$ cat src/rtl/sampler_pkg.sv
// Shared sync parameters: data width, register map and sampler FSM encodings.
package sampler_pkg;
  localparam int MSB    = 15;
  localparam int DATA_W = MSB + 1;

  localparam logic [3:0] NUMSAMPLESREG_ADDR = 4'h4;
  localparam logic [3:0] SUBVALUEREG_ADDR   = 4'h5;

  typedef enum logic [1:0] {
    ST_IDLE  = 2'd0,
    ST_RUN   = 2'd1,
    ST_DRAIN = 2'd2
  } state_e;
endpackage

$ cat src/rtl/sampler_sat_sub.sv
// Unsigned subtract clamped at zero.
module sat_sub #(
  parameter int W = 16
) (
  input  logic [W-1:0] a,
  input  logic [W-1:0] b,
  output logic [W-1:0] y
);
  assign y = (a < b) ? '0 : (a - b);
endmodule

$ cat src/rtl/sampler_top.sv
// Offset-corrected sample capture: single holding register feeding a valid/ready
// stream, with overrun detection and a fixed per-measurement sample count.
module sampler_top #(
  parameter int DATA_W = sampler_pkg::DATA_W
) (
  input  logic              clk,
  input  logic              rst_n,
  input  logic              start,
  input  logic [DATA_W-1:0] cfg_numsamples,
  input  logic [DATA_W-1:0] cfg_subvalue,
  input  logic              adc_valid,
  input  logic [DATA_W-1:0] adc_data,
  output logic              out_valid,
  output logic [DATA_W-1:0] out_data,
  output logic              out_last,
  input  logic              out_ready,
  output logic              busy,
  output logic              done,
  output logic              overrun
);
  import sampler_pkg::*;

  state_e            state_q, state_d;
  logic [DATA_W-1:0] cnt_q, cnt_d;
  logic [DATA_W-1:0] num_q, num_d;
  logic [DATA_W-1:0] sub_q, sub_d;
  logic              out_valid_q, out_valid_d;
  logic [DATA_W-1:0] out_data_q, out_data_d;
  logic              out_last_q, out_last_d;
  logic              done_q, done_d;
  logic              overrun_q, overrun_d;

  logic [DATA_W-1:0] sub_res;
  logic [DATA_W-1:0] cnt_inc;
  logic              hs;

  sat_sub #(.W(DATA_W)) u_sat_sub (
    .a (adc_data),
    .b (sub_q),
    .y (sub_res)
  );

  assign cnt_inc = cnt_q + {{(DATA_W-1){1'b0}}, 1'b1};
  assign hs      = out_valid_q & out_ready;

  always_comb begin
    state_d     = state_q;
    cnt_d       = cnt_q;
    num_d       = num_q;
    sub_d       = sub_q;
    out_valid_d = out_valid_q;
    out_data_d  = out_data_q;
    out_last_d  = out_last_q;
    done_d      = 1'b0;
    overrun_d   = 1'b0;
    case (state_q)
      ST_IDLE: begin
        if (start) begin
          num_d = cfg_numsamples;
          sub_d = cfg_subvalue;
          cnt_d = '0;
          // Empty measurement completes immediately without entering RUN.
          if (cfg_numsamples == '0) done_d  = 1'b1;
          else                      state_d = ST_RUN;
        end
      end
      ST_RUN: begin
        if (hs) begin
          out_valid_d = 1'b0;
          out_last_d  = 1'b0;
        end
        if (adc_valid) begin
          // A full holding register can still take a sample if it drains this cycle.
          if (!out_valid_q || out_ready) begin
            out_valid_d = 1'b1;
            out_data_d  = sub_res;
            cnt_d       = cnt_inc;
            out_last_d  = (cnt_inc == num_q);
            if (cnt_inc == num_q) state_d = ST_DRAIN;
          end else begin
            overrun_d = 1'b1;
          end
        end
      end
      ST_DRAIN: begin
        if (hs) begin
          out_valid_d = 1'b0;
          out_last_d  = 1'b0;
          done_d      = 1'b1;
          state_d     = ST_IDLE;
        end
      end
      default: state_d = ST_IDLE;
    endcase
  end

  always_ff @(posedge clk or negedge rst_n) begin
    if (!rst_n) begin
      state_q     <= ST_IDLE;
      cnt_q       <= '0;
      num_q       <= '0;
      sub_q       <= '0;
      out_valid_q <= 1'b0;
      out_data_q  <= '0;
      out_last_q  <= 1'b0;
      done_q      <= 1'b0;
      overrun_q   <= 1'b0;
    end else begin
      state_q     <= state_d;
      cnt_q       <= cnt_d;
      num_q       <= num_d;
      sub_q       <= sub_d;
      out_valid_q <= out_valid_d;
      out_data_q  <= out_data_d;
      out_last_q  <= out_last_d;
      done_q      <= done_d;
      overrun_q   <= overrun_d;
    end
  end

  assign out_valid = out_valid_q;
  assign out_data  = out_data_q;
  assign out_last  = out_last_q;
  assign done      = done_q;
  assign overrun   = overrun_q;
  assign busy      = (state_q != ST_IDLE);
endmodule

$ cat config.mk
export PLATFORM = ihp-sg13g2
export DESIGN_NAME = sampler_top
export DESIGN_NICKNAME = d
export VERILOG_FILES = /design/src/rtl/sampler_pkg.sv /design/src/rtl/sampler_sat_sub.sv /design/src/rtl/sampler_top.sv
export SDC_FILE = /design/constraint.sdc
export NUM_CORES = 1
export LEC_CHECK = 0
export ABC_AREA = 1
export ABC_CLOCK_PERIOD_IN_PS = 2500
export BUFFER_PORTS_ARGS = -buffer_cell sg13g2_buf_2
export CAP_MARGIN = 25
export CORE_MARGIN = 20
export CORE_UTILIZATION = 55
export DETAILED_ROUTE_END_ITERATION = 16
export PLACE_DENSITY = 0.92
export SYNTH_ARGS = -nofsm -noshare
export SYNTH_HDL_FRONTEND = slang
export SYNTH_SLANG_ARGS = --single-unit
$ cat constraint.sdc
create_clock -name clk -period 2.5 [get_ports clk]
set_clock_uncertainty 0.15 [all_clocks]
set_input_delay 0.75 -clock clk [delete_from_list [all_inputs] [get_ports clk]]
set_output_delay 0.75 -clock clk [all_outputs]
set_load 0.1 [all_outputs]
==> flow_summary_export.csv, run 1 <==
group,metric,value,unit
run_status,outcome,"complete, but fails checks",
run_status,violations,"fanout limit",
power,p_leak,0.291,uW
routing,wl_metal4,638,um
critical_path,cp.depth,14,
synth,synthMuxAreaShare,5.61,%
critical_path,cp_max_fo,4,
placed_design,dp_slack,-0.0944,ns
sta,finalCritPeriodShare,91.7,%
critical_path,critPathKind,"flip-flop to flip-flop",
critical_path,cpMaxStageDelayCell,"dfrbpq_1",
placed_design,placed_cells,521,
synth,yosys-top-cells-area,"dfrbpq_1, nand2_1, mux2_1, xnor2_1, xor2_1",
clock_tree,root_buffer,"buf_4",
synth,yosys.area_share.simple,21.8,%
routing,drtPass1Iterations,4,
clock_tree,cts_buffer_depth,2,
synth,synth_most_common_cell,"nand2_1",
routing,drtAntennaViolNets,0,
die,die-area,22800,um^2
die,io_pins,74,
synth,syn_avg_cell_area,15.9,um^2
synth,yosys.area.top_type,"dfrbpq_1",
die,initial_utilization,57.9,%
critical_path,crit_family,"simple AND/OR/NAND/NOR gates",
power,ir_drop,0.00754,V
clock_tree,htreeDepth,4,
min_path,hold_start,"cnt_q[3]$_DFFE_PN0P_",
routing,metal3_length,5250,um
clock_tree,cts_hold_buf,0,
critical_path,worstPathCellList,"nand3_1 -> nor2_2 -> nand3_1 -> nand3b_1 -> inv_2 -> nand4_1 -> nand3b_1 -> xor2_1 -> xor2_1 -> nand4_1 -> nor2_1 -> nand3_1 -> nand2_1 -> nand2_1",
sta,rsz0062_at_grt,"false",
synth,synth_comb_area_leader,"simple AND/OR/NAND/NOR gates",
routing,wirelength_metal2,7280,um
global_routing,grt_use_total,8.02,%
die,die_h,151,um
placed_design,hpwl,10600,um
global_routing,antenna_found_initial,0,
critical_path,path_common_cell,"nand3_1",
routing,drc_errors,0,
sta,finalHoldViolations,0,
synth,syn_nets,481,
synth,synth_area,6790,um^2
critical_path,reg2reg_to,"state_q[0]$_DFFE_PN0P_",
global_routing,grt_pass1_vias,3146,
finish,diodes,0,
routing,viasPerCell,5.89,
sta,final.setup.worst_slack,0.208,ns
clock_tree,cts_buffers,17,
sta,final-setup-viol-count,0,
sta,drv_slew,0,
routing,top_layer_used,"Metal5",
sta,max-slew-margin-rel,89.9,%
synth,synth-xor-area-share,10.5,%
sta,fin_crit,2.29,ns
synth,ys_seq_elements,70,
min_path,holdPathStages,2,
synth,synth_top_area_share,50.5,%
critical_path,critical_path_required,2.57,ns
clock_tree,cts_sinks,70,
routing,drt_iter0_markers,199,
global_routing,grt_pass1_wl,20300,um
clock_tree,cts_tree,"built",
global_routing,overflow,0,
clock_tree,insertion_delay,0.33,ns
synth,ys_seq_area_share,50.5,%
critical_path,cp.arrival,2.36,ns
critical_path,cp_slowest_stage_delay,0.21,ns
finish,layoutNonFillerInstCount,550,
critical_path,crit_buf_inv,1,
clock_tree,clkTransAtPathRegs,0.03,ns
finish,num-fill-cells,516,
die,core-area,11700,um^2
min_path,min_delay_worst_endpoint,"cnt_q[3]$_DFFE_PN0P_",
sta,drv_fanout,1,
synth,synthFlopType,"dfrbpq_1",
synth,synthDistinctLibCells,26,
finish,fin_nets,595,
critical_path,reg2reg_slack,0.21,ns
finish,seq_area,3430,um^2
sta,tightest_slew,0.254,ns
finish,multiInputGateArea,3040,um^2
run,drv_cap,0,
routing,wl_per_cell,24.0,um
critical_path,r2r-start,"cnt_q[1]$_DFFE_PN0P_",
critical_path,endpoint_kind,"flip-flop",
min_path,hold_class,"flip-flop to flip-flop",
finish,postLayoutCoreUtil,68.7,%
finish,syn_to_final_growth,18.7,%
routing,dr_total_vias,3238,
synth,synth_compound_area_share,6.84,%
finish,drive_gt1_share,18.0,%
placed_design,io_buffers,73,
global_routing,grt_start_max_net_pins,17,
synth,synth_common_cells,"nand2_1, dfrbpq_1, inv_1",
critical_path,cp-start-kind,"flip-flop",
synth,yosysWarnings,1,
critical_path,r2r_cells,14,
synth,netlist_instances,428,
die,rows,28,
die,die_w,151,um
routing,wirelength,13200,um
power,power_density,578,nW/um^2
die,taps,0,
sta,fmax,0.436,GHz
placed_design,gp_congestion,0.535,
per-layer routing:
metal	vias up	GRT usage [%]
Metal1	1665	-
Metal2	1465	21.7
Metal3	106	11.5
Metal4	2	0.0615
Metal5	-	0
logic make-up after synthesis:
family / count (synthesis)
muxes: 21
DFF: 70
buffers and inverters: 52
and+or+nand+nor: 185
xor gates and xnor gates: 49
AOI/OAI and AO/OA: 51
metrics by stage:
stage | hold WS, ns | TNS, ns | instance area (um^2) | power [uW]
after floorplan | 0.118 | 0 | 6790 | 3470
after global placement | 0.129 | 0 | 7600 | 3750
after detailed placement | 0.134 | -0.708 | 7600 | 3840
after global routing | 0.154 | 0 | 8060 | 4860
final | 0.142 | 0 | 8060 | 4660
after CTS | 0.145 | 0 | 8050 | 4670
tightest hold or removal path: cells and delay by family (launching register included):
family / cells / cell delay [ns]
DFF: 1 / 0.18
and+or+nand+nor: 1 / 0.04
AOI/OAI and AO/OA: 1 / 0.04
report_power, final:
group,switching (uW),total (uW),internal [uW]
Clock,313,807,494
Combinational,946,1520,575
Sequential,208,2330,2120
flip-flops by register name, summed over array words and instances, names as in the netlist:
register	count
cnt_q	16
done	1
num_q	16
out_data	16
out_last	1
out_valid	1
overrun	1
state_q	2
sub_q	16
worst max path at each step:
stage,to,startpoint,slack [ns]
after floorplan,out_data[0]$_DFFE_PN0P_,adc_data[0],0.12
after global placement,out_data[1]$_DFFE_PN0P_,adc_data[0],0.02
after detailed placement,out_data[7]$_DFFE_PN0P_,adc_data[0],-0.09
after CTS,out_last$_DFFE_PN0P_,cnt_q[1]$_DFFE_PN0P_,0.16
after global routing,out_last$_DFFE_PN0P_,cnt_q[1]$_DFFE_PN0P_,0.009
final,state_q[0]$_DFFE_PN0P_,cnt_q[1]$_DFFE_PN0P_,0.21
layout make-up:
class                   instances  share of cell area, %
multi-input cells             306                   37.7
clock buffers                  17                   4.86
repair buffers                107                   11.5
clock inverters                10                  0.675
inverters                      40                   2.72
flip-flops and latches         70                   42.5
placed cells by master (no fill, tap or decap), types with 10 or more instances in the layout:
| master | n |
|---|---|
| a21oi_1 | 23 |
| buf_1 | 31 |
| buf_2 | 75 |
| buf_8 | 17 |
| dfrbpq_1 | 70 |
| inv_1 | 49 |
| mux2_1 | 21 |
| nand2_1 | 103 |
| nand2b_1 | 10 |
| nand3_1 | 13 |
| nor2_1 | 30 |
| o21ai_1 | 27 |
| xnor2_1 | 25 |
| xor2_1 | 24 |
timing repair:
item | CTS | global route
endpoints found under the setup margin | 0 | 3
setup buffers | 0 | 2
resized for setup | 0 | 0
Note: power is estimated with default switching activity, not from simulation.
==> inputs of run 2 (changes only) <==
--- a/config.mk
+++ b/config.mk
@@ -5,14 +5,14 @@
 export SDC_FILE = /design/constraint.sdc
 export NUM_CORES = 1
 export LEC_CHECK = 0
-export ABC_AREA = 1
+export ABC_AREA = 0
 export ABC_CLOCK_PERIOD_IN_PS = 2500
 export BUFFER_PORTS_ARGS = -buffer_cell sg13g2_buf_2
 export CAP_MARGIN = 25
 export CORE_MARGIN = 20
 export CORE_UTILIZATION = 55
 export DETAILED_ROUTE_END_ITERATION = 16
-export PLACE_DENSITY = 0.92
+export PLACE_DENSITY = 0.91
 export SYNTH_ARGS = -nofsm -noshare
 export SYNTH_HDL_FRONTEND = slang
 export SYNTH_SLANG_ARGS = --single-unit
==> run 2 against run 1 <==
Against the previous run:
- the flow still finishes with violations (fanout limit)
- die area is 11% higher
- clock power increased by 0.9%
- count of clock-buffer cells in the layout did not move
- register-to-register slack better by 0.25 ns
- fmax grew 7.4%
- synthesized area increased by 15%
- final area grew 8.8%
- combinational power is 9% lower
- global-route usage grew 0.22 points
- worst hold slack improved by 0.010 ns
- via count increased by 15%
- sequential power down 8.6%
==> flow_summary_export.csv, run 2 <==
group,metric,value,unit
run_status,outcome,"complete, but fails checks",
run_status,violations,"fanout limit",
placed_design,hpwl,11900,um
routing,dr_total_vias,3733,
clock_tree,clkTransAtPathRegs,0.03,ns
die,die_w,159,um
synth,ys_seq_elements,70,
die,rows,30,
critical_path,endpoint_kind,"flip-flop",
sta,tns,0,ns
placed_design,dp_slack,0.0542,ns
clock_tree,cts_buffers,17,
critical_path,cp-start-kind,"primary input",
global_routing,grt_pass1_wl,24200,um
clock_tree,cts_buffer_depth,2,
synth,synth_top_area_share,43.8,%
die,core-area,13500,um^2
finish,diodes,0,
sta,max-slew-margin-rel,85.3,%
die,taps,0,
finish,mostFrequentLayoutCells,"buf_2, dfrbpq_1, o21ai_1",
sta,rsz0062_at_grt,"false",
finish,num-fill-cells,668,
power,pwr-share-clk,18.8,%
routing,wirelength,15200,um
critical_path,critPathKind,"primary input to flip-flop",
sta,fin_crit,2.13,ns
routing,drc_errors,0,
run,drv_cap,0,
power,power_density,493,nW/um^2
min_path,hold_class,"flip-flop to flip-flop",
sta,drv_slew,0,
placed_design,placed_cells,554,
sta,final-setup-viol-count,0,
routing,viasPerCell,6.43,
die,die_h,159,um
sta,hold_slack,0.152,ns
finish,mostFrequentLayoutCell,"buf_2",
critical_path,reg2reg_slack,0.46,ns
finish,fin_nets,626,
synth,synth_most_common_cell,"dfrbpq_1",
synth,syn_avg_cell_area,16.4,um^2
routing,wl_per_cell,26.2,um
power,intPower,2960,uW
synth,synth_area,7830,um^2
power,p_leak,0.352,uW
clock_tree,ctsResizeCount,0,
synth,yosys.area.top_type,"dfrbpq_1",
critical_path,cp.arrival,2.19,ns
clock_tree,cts_sinks,70,
die,io_pins,74,
clock_tree,htreeDepth,4,
synth,synthDistinctLibCells,35,
clock_tree,cts_setup_buffers,0,
die,initial_utilization,58.0,%
sta,tightest_slew,0.369,ns
placed_design,io_buffers,73,
global_routing,grt_use_total,8.24,%
global_routing,grt_pass1_vias,3725,
synth,yosysWarnings,1,
synth,yosys-top-cells-area,"dfrbpq_1, mux2_1, o21ai_1, xnor2_1, nand2_1",
power,switching_power,1360,uW
power,seqPwrFrac,49.3,%
power,comb_power_share,31.9,%
power,ir_drop,0.00689,V
global_routing,overflow,0,
synth,syn_nets,531,
sta,fmax,0.469,GHz
clock_tree,insertion_delay,0.34,ns
synth,ys_seq_area_share,43.8,%
synth,synth_common_cells,"dfrbpq_1, o21ai_1, nand2_1",
synth,netlist_instances,478,
sta,final.setup.worst_slack,0.366,ns
finish,drive_gt1_share,17.6,%
critical_path,cp_max_fo,4,
finish,layoutNonFillerInstCount,581,
sta,finalCritPeriodShare,85.4,%
clock_tree,cts_hold_buf,0,
finish,syn_to_final_growth,12.0,%
sta,drv_fanout,1,
global_routing,grt_start_max_net_pins,17,
critical_path,critical_path_required,2.55,ns
global_routing,antenna_found_initial,0,
clock_tree,cts_tree,"built",
synth,synthFlopType,"dfrbpq_1",
power,switching_share,31.5,%
routing,drtPass1Iterations,4,
sta,finalHoldViolations,0,
placed_design,gp_congestion,0.547,
routing,drtAntennaViolNets,0,
routing,drt_iter0_markers,234,
die,die-area,25400,um^2
clock_tree,root_buffer,"buf_4",
run 2: final timing paths:
path	from	end	depth (start not counted)
setup / recovery	adc_data[0]	out_data[11]$_DFFE_PN0P_	11
hold / removal	out_data[14]$_DFFE_PN0P_	out_data[14]$_DFFE_PN0P_	2
setup reg to reg	cnt_q[4]$_DFFE_PN0P_	out_last$_DFFE_PN0P_	9
hold reg to reg	out_data[14]$_DFFE_PN0P_	out_data[14]$_DFFE_PN0P_	2
max in group asynchronous	rst_n	sub_q[1]$_DFFE_PN0P_	3
min in group asynchronous	rst_n	sub_q[10]$_DFFE_PN0P_	1
run 2: kinds of logic after synthesis:
| group | Yosys count | synth area share (%) |
|---|---|---|
| DFF | 70 | 43.8 |
| AOI/OAI and AO/OA | 111 | 14.4 |
| xor gates and xnor gates | 33 | 6.12 |
| muxes | 37 | 8.57 |
| buffers and inverters | 50 | 6.86 |
| and+or+nand+nor | 177 | 20.2 |
run 2: worst max-delay path, cell delays in order:
cell and delay [ns]:
buf_2 0.07, nor2b_1 0.14, a221oi_1 0.14, or4_2 0.27, a22oi_1 0.19, buf_1 0.16
o21ai_1 0.10, nand3_1 0.07, a21oi_1 0.08, xnor2_1 0.11, o21ai_1 0.11
run 2: layout make-up:
cell class	count	area, um^2	area share, %
repair buffers	108	931	10.6
inverters	18	98.0	1.12
flip-flops and latches	70	3430	39.1
clock inverters	10	54.4	0.621
clock buffers	17	392	4.47
multi-input cells	358	3860	44.1
run 2: per-stage QoR:
stage	util, %	total power [uW]	instance area (um^2)
2_1_floorplan	-	3240	7830
3_3_place_gp	61.7	3440	8320
3_5_place_dp	61.7	3500	8320
4_1_cts	65.0	4330	8770
5_1_grt	65.0	4510	8770
6_report	65.0	4320	8770
run 2: per-layer routing:
layer	part of all wire (%)	track usage [%]	vias to the layer above	wire, um
Metal4	4.9	0.0890	0	747
Metal3	42	12.3	126	6450
Metal2	53	21.7	1689	8010
Metal1	-	-	1918	-
Metal5	0	0	-	0
run 2: power groups by stage:
| stage | sequential (uW) | clock (uW) | combinational (uW) |
|---|---|---|---|
| 2_1_floorplan | 2420 | 0 | 824 |
| 3_3_place_gp | 2130 | 0 | 1310 |
| 3_5_place_dp | 2140 | 0 | 1360 |
| 4_1_cts | 2130 | 823 | 1380 |
| 5_1_grt | 2170 | 867 | 1480 |
| 6_report | 2130 | 814 | 1380 |
==> inputs of run 3 (changes only) <==
--- a/config.mk
+++ b/config.mk
@@ -15,4 +15,5 @@
 export PLACE_DENSITY = 0.91
 export SYNTH_ARGS = -nofsm -noshare
 export SYNTH_HDL_FRONTEND = slang
+export SYNTH_HIERARCHICAL = 1
 export SYNTH_SLANG_ARGS = --single-unit
==> run 3 against run 2 <==
Against the previous run:
- the run still ends with fanout limit unresolved
- flip-flop and latch count stayed put
- largest cell class unchanged
- die area is 0.61% lower
- sequential share of layout area is 1.1 points lower
- combinational power is 32% higher
- critical endpoint is now out_data[14]$_DFFE_PN0P_
- clock power is 0.9% lower
- setup slack worse by 0.10 ns
- final area is 2.9% higher
- synthesized cell count is 2.3% lower
- cell count is 1.9% higher
- fmax is 4.5% lower
- critical path depth is 1 higher
==> flow_summary_export.csv, run 3 <==
group,metric,value,unit
min_path,hold_start,"state_q[0]$_DFFE_PN0P_",
synth,netlist_instances,467,
finish,diodes,0,
clock_tree,cts_setup_buffers,0,
finish,mostFrequentLayoutCell,"buf_2",
sta,final-setup-viol-count,0,
sta,rsz0062_at_grt,"false",
placed_design,io_buffers,73,
clock_tree,htreeDepth,4,
clock_tree,cts_buffers,17,
power,seqPwrFrac,46.5,%
critical_path,endpoint_kind,"flip-flop",
critical_path,critical_path_required,2.57,ns
critical_path,crit_family,"compound AO/OA/AOI/OAI gates",
routing,wirelength,16300,um
sta,tns,0,ns
synth,synth_common_cells,"dfrbpq_1, mux2_1, o21ai_1",
run,drv_cap,0,
global_routing,use_metal2,23.7,%
die,initial_utilization,57.8,%
placed_design,post_dp_cell_area,8580,um^2
global_routing,grt_pass1_vias,3904,
critical_path,cp_slowest_stage_delay,0.21,ns
finish,postLayoutCoreUtil,67.1,%
synth,synth_area,7770,um^2
synth,yosys-top-cells-area,"dfrbpq_1, mux2_1, o21ai_1, xnor2_1, nand3_1",
power,comb_power_share,37.1,%
global_routing,grt_use_total,8.74,%
routing,dr_total_vias,3940,
die,rows,30,
placed_design,gp_congestion,0.526,
synth,synth_top_area_share,44.1,%
run_status,violations,"fanout limit",
routing,viasPerCell,6.66,
power,ir_drop,0.00593,V
synth,synthDistinctLibCells,35,
synth,ys_seq_elements,70,
placed_design,hpwl,12800,um
synth,yosysWarnings,4,
critical_path,crit_buf_inv,1,
power,pwr-share-clk,16.4,%
finish,fin_nets,637,
global_routing,grt_pass1_wl,25800,um
global_routing,grtUsagemetal4,0.107,%
critical_path,reg2reg_slack,0.47,ns
global_routing,use_metal3,12.5,%
critical_path,cp-start-kind,"primary input",
sta,hold_slack,0.149,ns
power,intPower,3260,uW
run_status,outcome,"complete, but fails checks",
sta,finalCritPeriodShare,89.4,%
global_routing,antenna_found_initial,0,
synth,ys_seq_area_share,44.1,%
critical_path,crit_start,"adc_data[5]",
finish,drive_gt1_share,18.2,%
power,p_leak,0.331,uW
clock_tree,cts_tree,"built",
synth,synthFlopType,"dfrbpq_1",
routing,wl_per_cell,27.5,um
clock_tree,ctsResizeCount,0,
routing,drtAntennaViolNets,0,
power,switching_power,1650,uW
die,core-area,13400,um^2
critical_path,cp_max_fo,5,
power,power_density,545,nW/um^2
sta,fmax,0.447,GHz
finish,design_area,9030,um^2
sta,drv_fanout,1,
die,die_w,159,um
die,die-area,25200,um^2
global_routing,top_usage_layer,"Metal2",
min_path,hold_class,"flip-flop to flip-flop",
routing,drt_iter0_markers,423,
die,io_pins,74,
power,switching_share,33.6,%
sta,fin_crit,2.23,ns
critical_path,critPathKind,"primary input to flip-flop",
finish,syn_to_final_growth,16.2,%
finish,mostFrequentLayoutCells,"buf_2, dfrbpq_1, mux2_1",
sta,tightest_slew,0.483,ns
critical_path,r2r-start,"cnt_q[0]$_DFFE_PN0P_",
clock_tree,cts_sinks,70,
critical_path,cpMaxStageDelayCell,"a221oi_1",
synth,yosys.area.top_type,"dfrbpq_1",
synth,synth_most_common_cell,"dfrbpq_1",
clock_tree,cts_hold_buf,0,
synth,syn_avg_cell_area,16.6,um^2
sta,max-slew-margin-rel,80.7,%
routing,drc_errors,0,
critical_path,worstPathCellList,"buf_2 -> xor2_1 -> nor3_2 -> a22oi_1 -> a221oi_1 -> a21o_2 -> a22oi_1 -> o21ai_1 -> a21oi_2 -> mux2_1 -> o21ai_1 -> mux2_1",
die,die_h,159,um
synth,syn_nets,520,
die,taps,0,
routing,drtPass1Iterations,5,
clock_tree,root_buffer,"buf_4",
clock_tree,insertion_delay,0.34,ns
critical_path,cp.arrival,2.30,ns
global_routing,grt_start_max_net_pins,17,
sta,finalHoldViolations,0,
global_routing,overflow,0,
clock_tree,cts_buffer_depth,2,
sta,drv_slew,0,
clock_tree,clkTransAtPathRegs,0.03,ns
## run 3: cells by family after synthesis
logic type      count (synthesis)  share of synthesized area, %
simple gates                  184                          21.9
mux                            55                          12.8
xor+xnor                       35                          6.54
flops                          70                          44.1
buf+inv                        36                          3.36
compound gates                 87                          11.2
## run 3: layout make-up
type	instances	area, um^2
Sequential cell	70	3430
Timing Repair Buffer	116	976
Inverter	18	98.0
Clock buffer	17	392
Multi-Input combinational cell	361	4080
Fill cell	657	4420
Clock inverter	10	54.4
## run 3: power groups by stage
| stage | registers, uW | clock network [uW] | logic [uW] |
|---|---|---|---|
| floorplan | 2670 | 0 | 979 |
| finish | 2290 | 807 | 1820 |
| global placement | 2280 | 0 | 1720 |
| global route | 2330 | 854 | 1950 |
| CTS | 2290 | 814 | 1810 |
| detailed placement | 2300 | 0 | 1800 |
## run 3: through the flow
stage,setup WS [ns],instances,power [uW]
CTS,0.297,592,4920
floorplan,0.150,467,3650
detailed placement,0.00494,565,4100
global route,0.142,592,5130
global placement,0.0675,565,4000
finish,0.265,592,4920
## run 3: path summary, 6_finish.rpt
kind                       cells after the start                       end
setup / recovery                              12  out_data[14]$_DFFE_PN0P_
hold / removal                                 1            done$_DFF_PN0_
setup reg to reg                               7      out_last$_DFFE_PN0P_
hold reg to reg                                1            done$_DFF_PN0_
max in group asynchronous                      3   out_data[4]$_DFFE_PN0P_
min in group asynchronous                      1     sub_q[11]$_DFFE_PN0P_
## run 3: metal layers
metal | vias to the layer above | wire (um) | part of all wire (%)
Metal1 | 1945 | - | -
Metal3 | 192 | 6730 | 41
Metal4 | 2 | 884 | 5.4
Metal5 | - | 6 | 0.037
Metal2 | 1801 | 8660 | 53
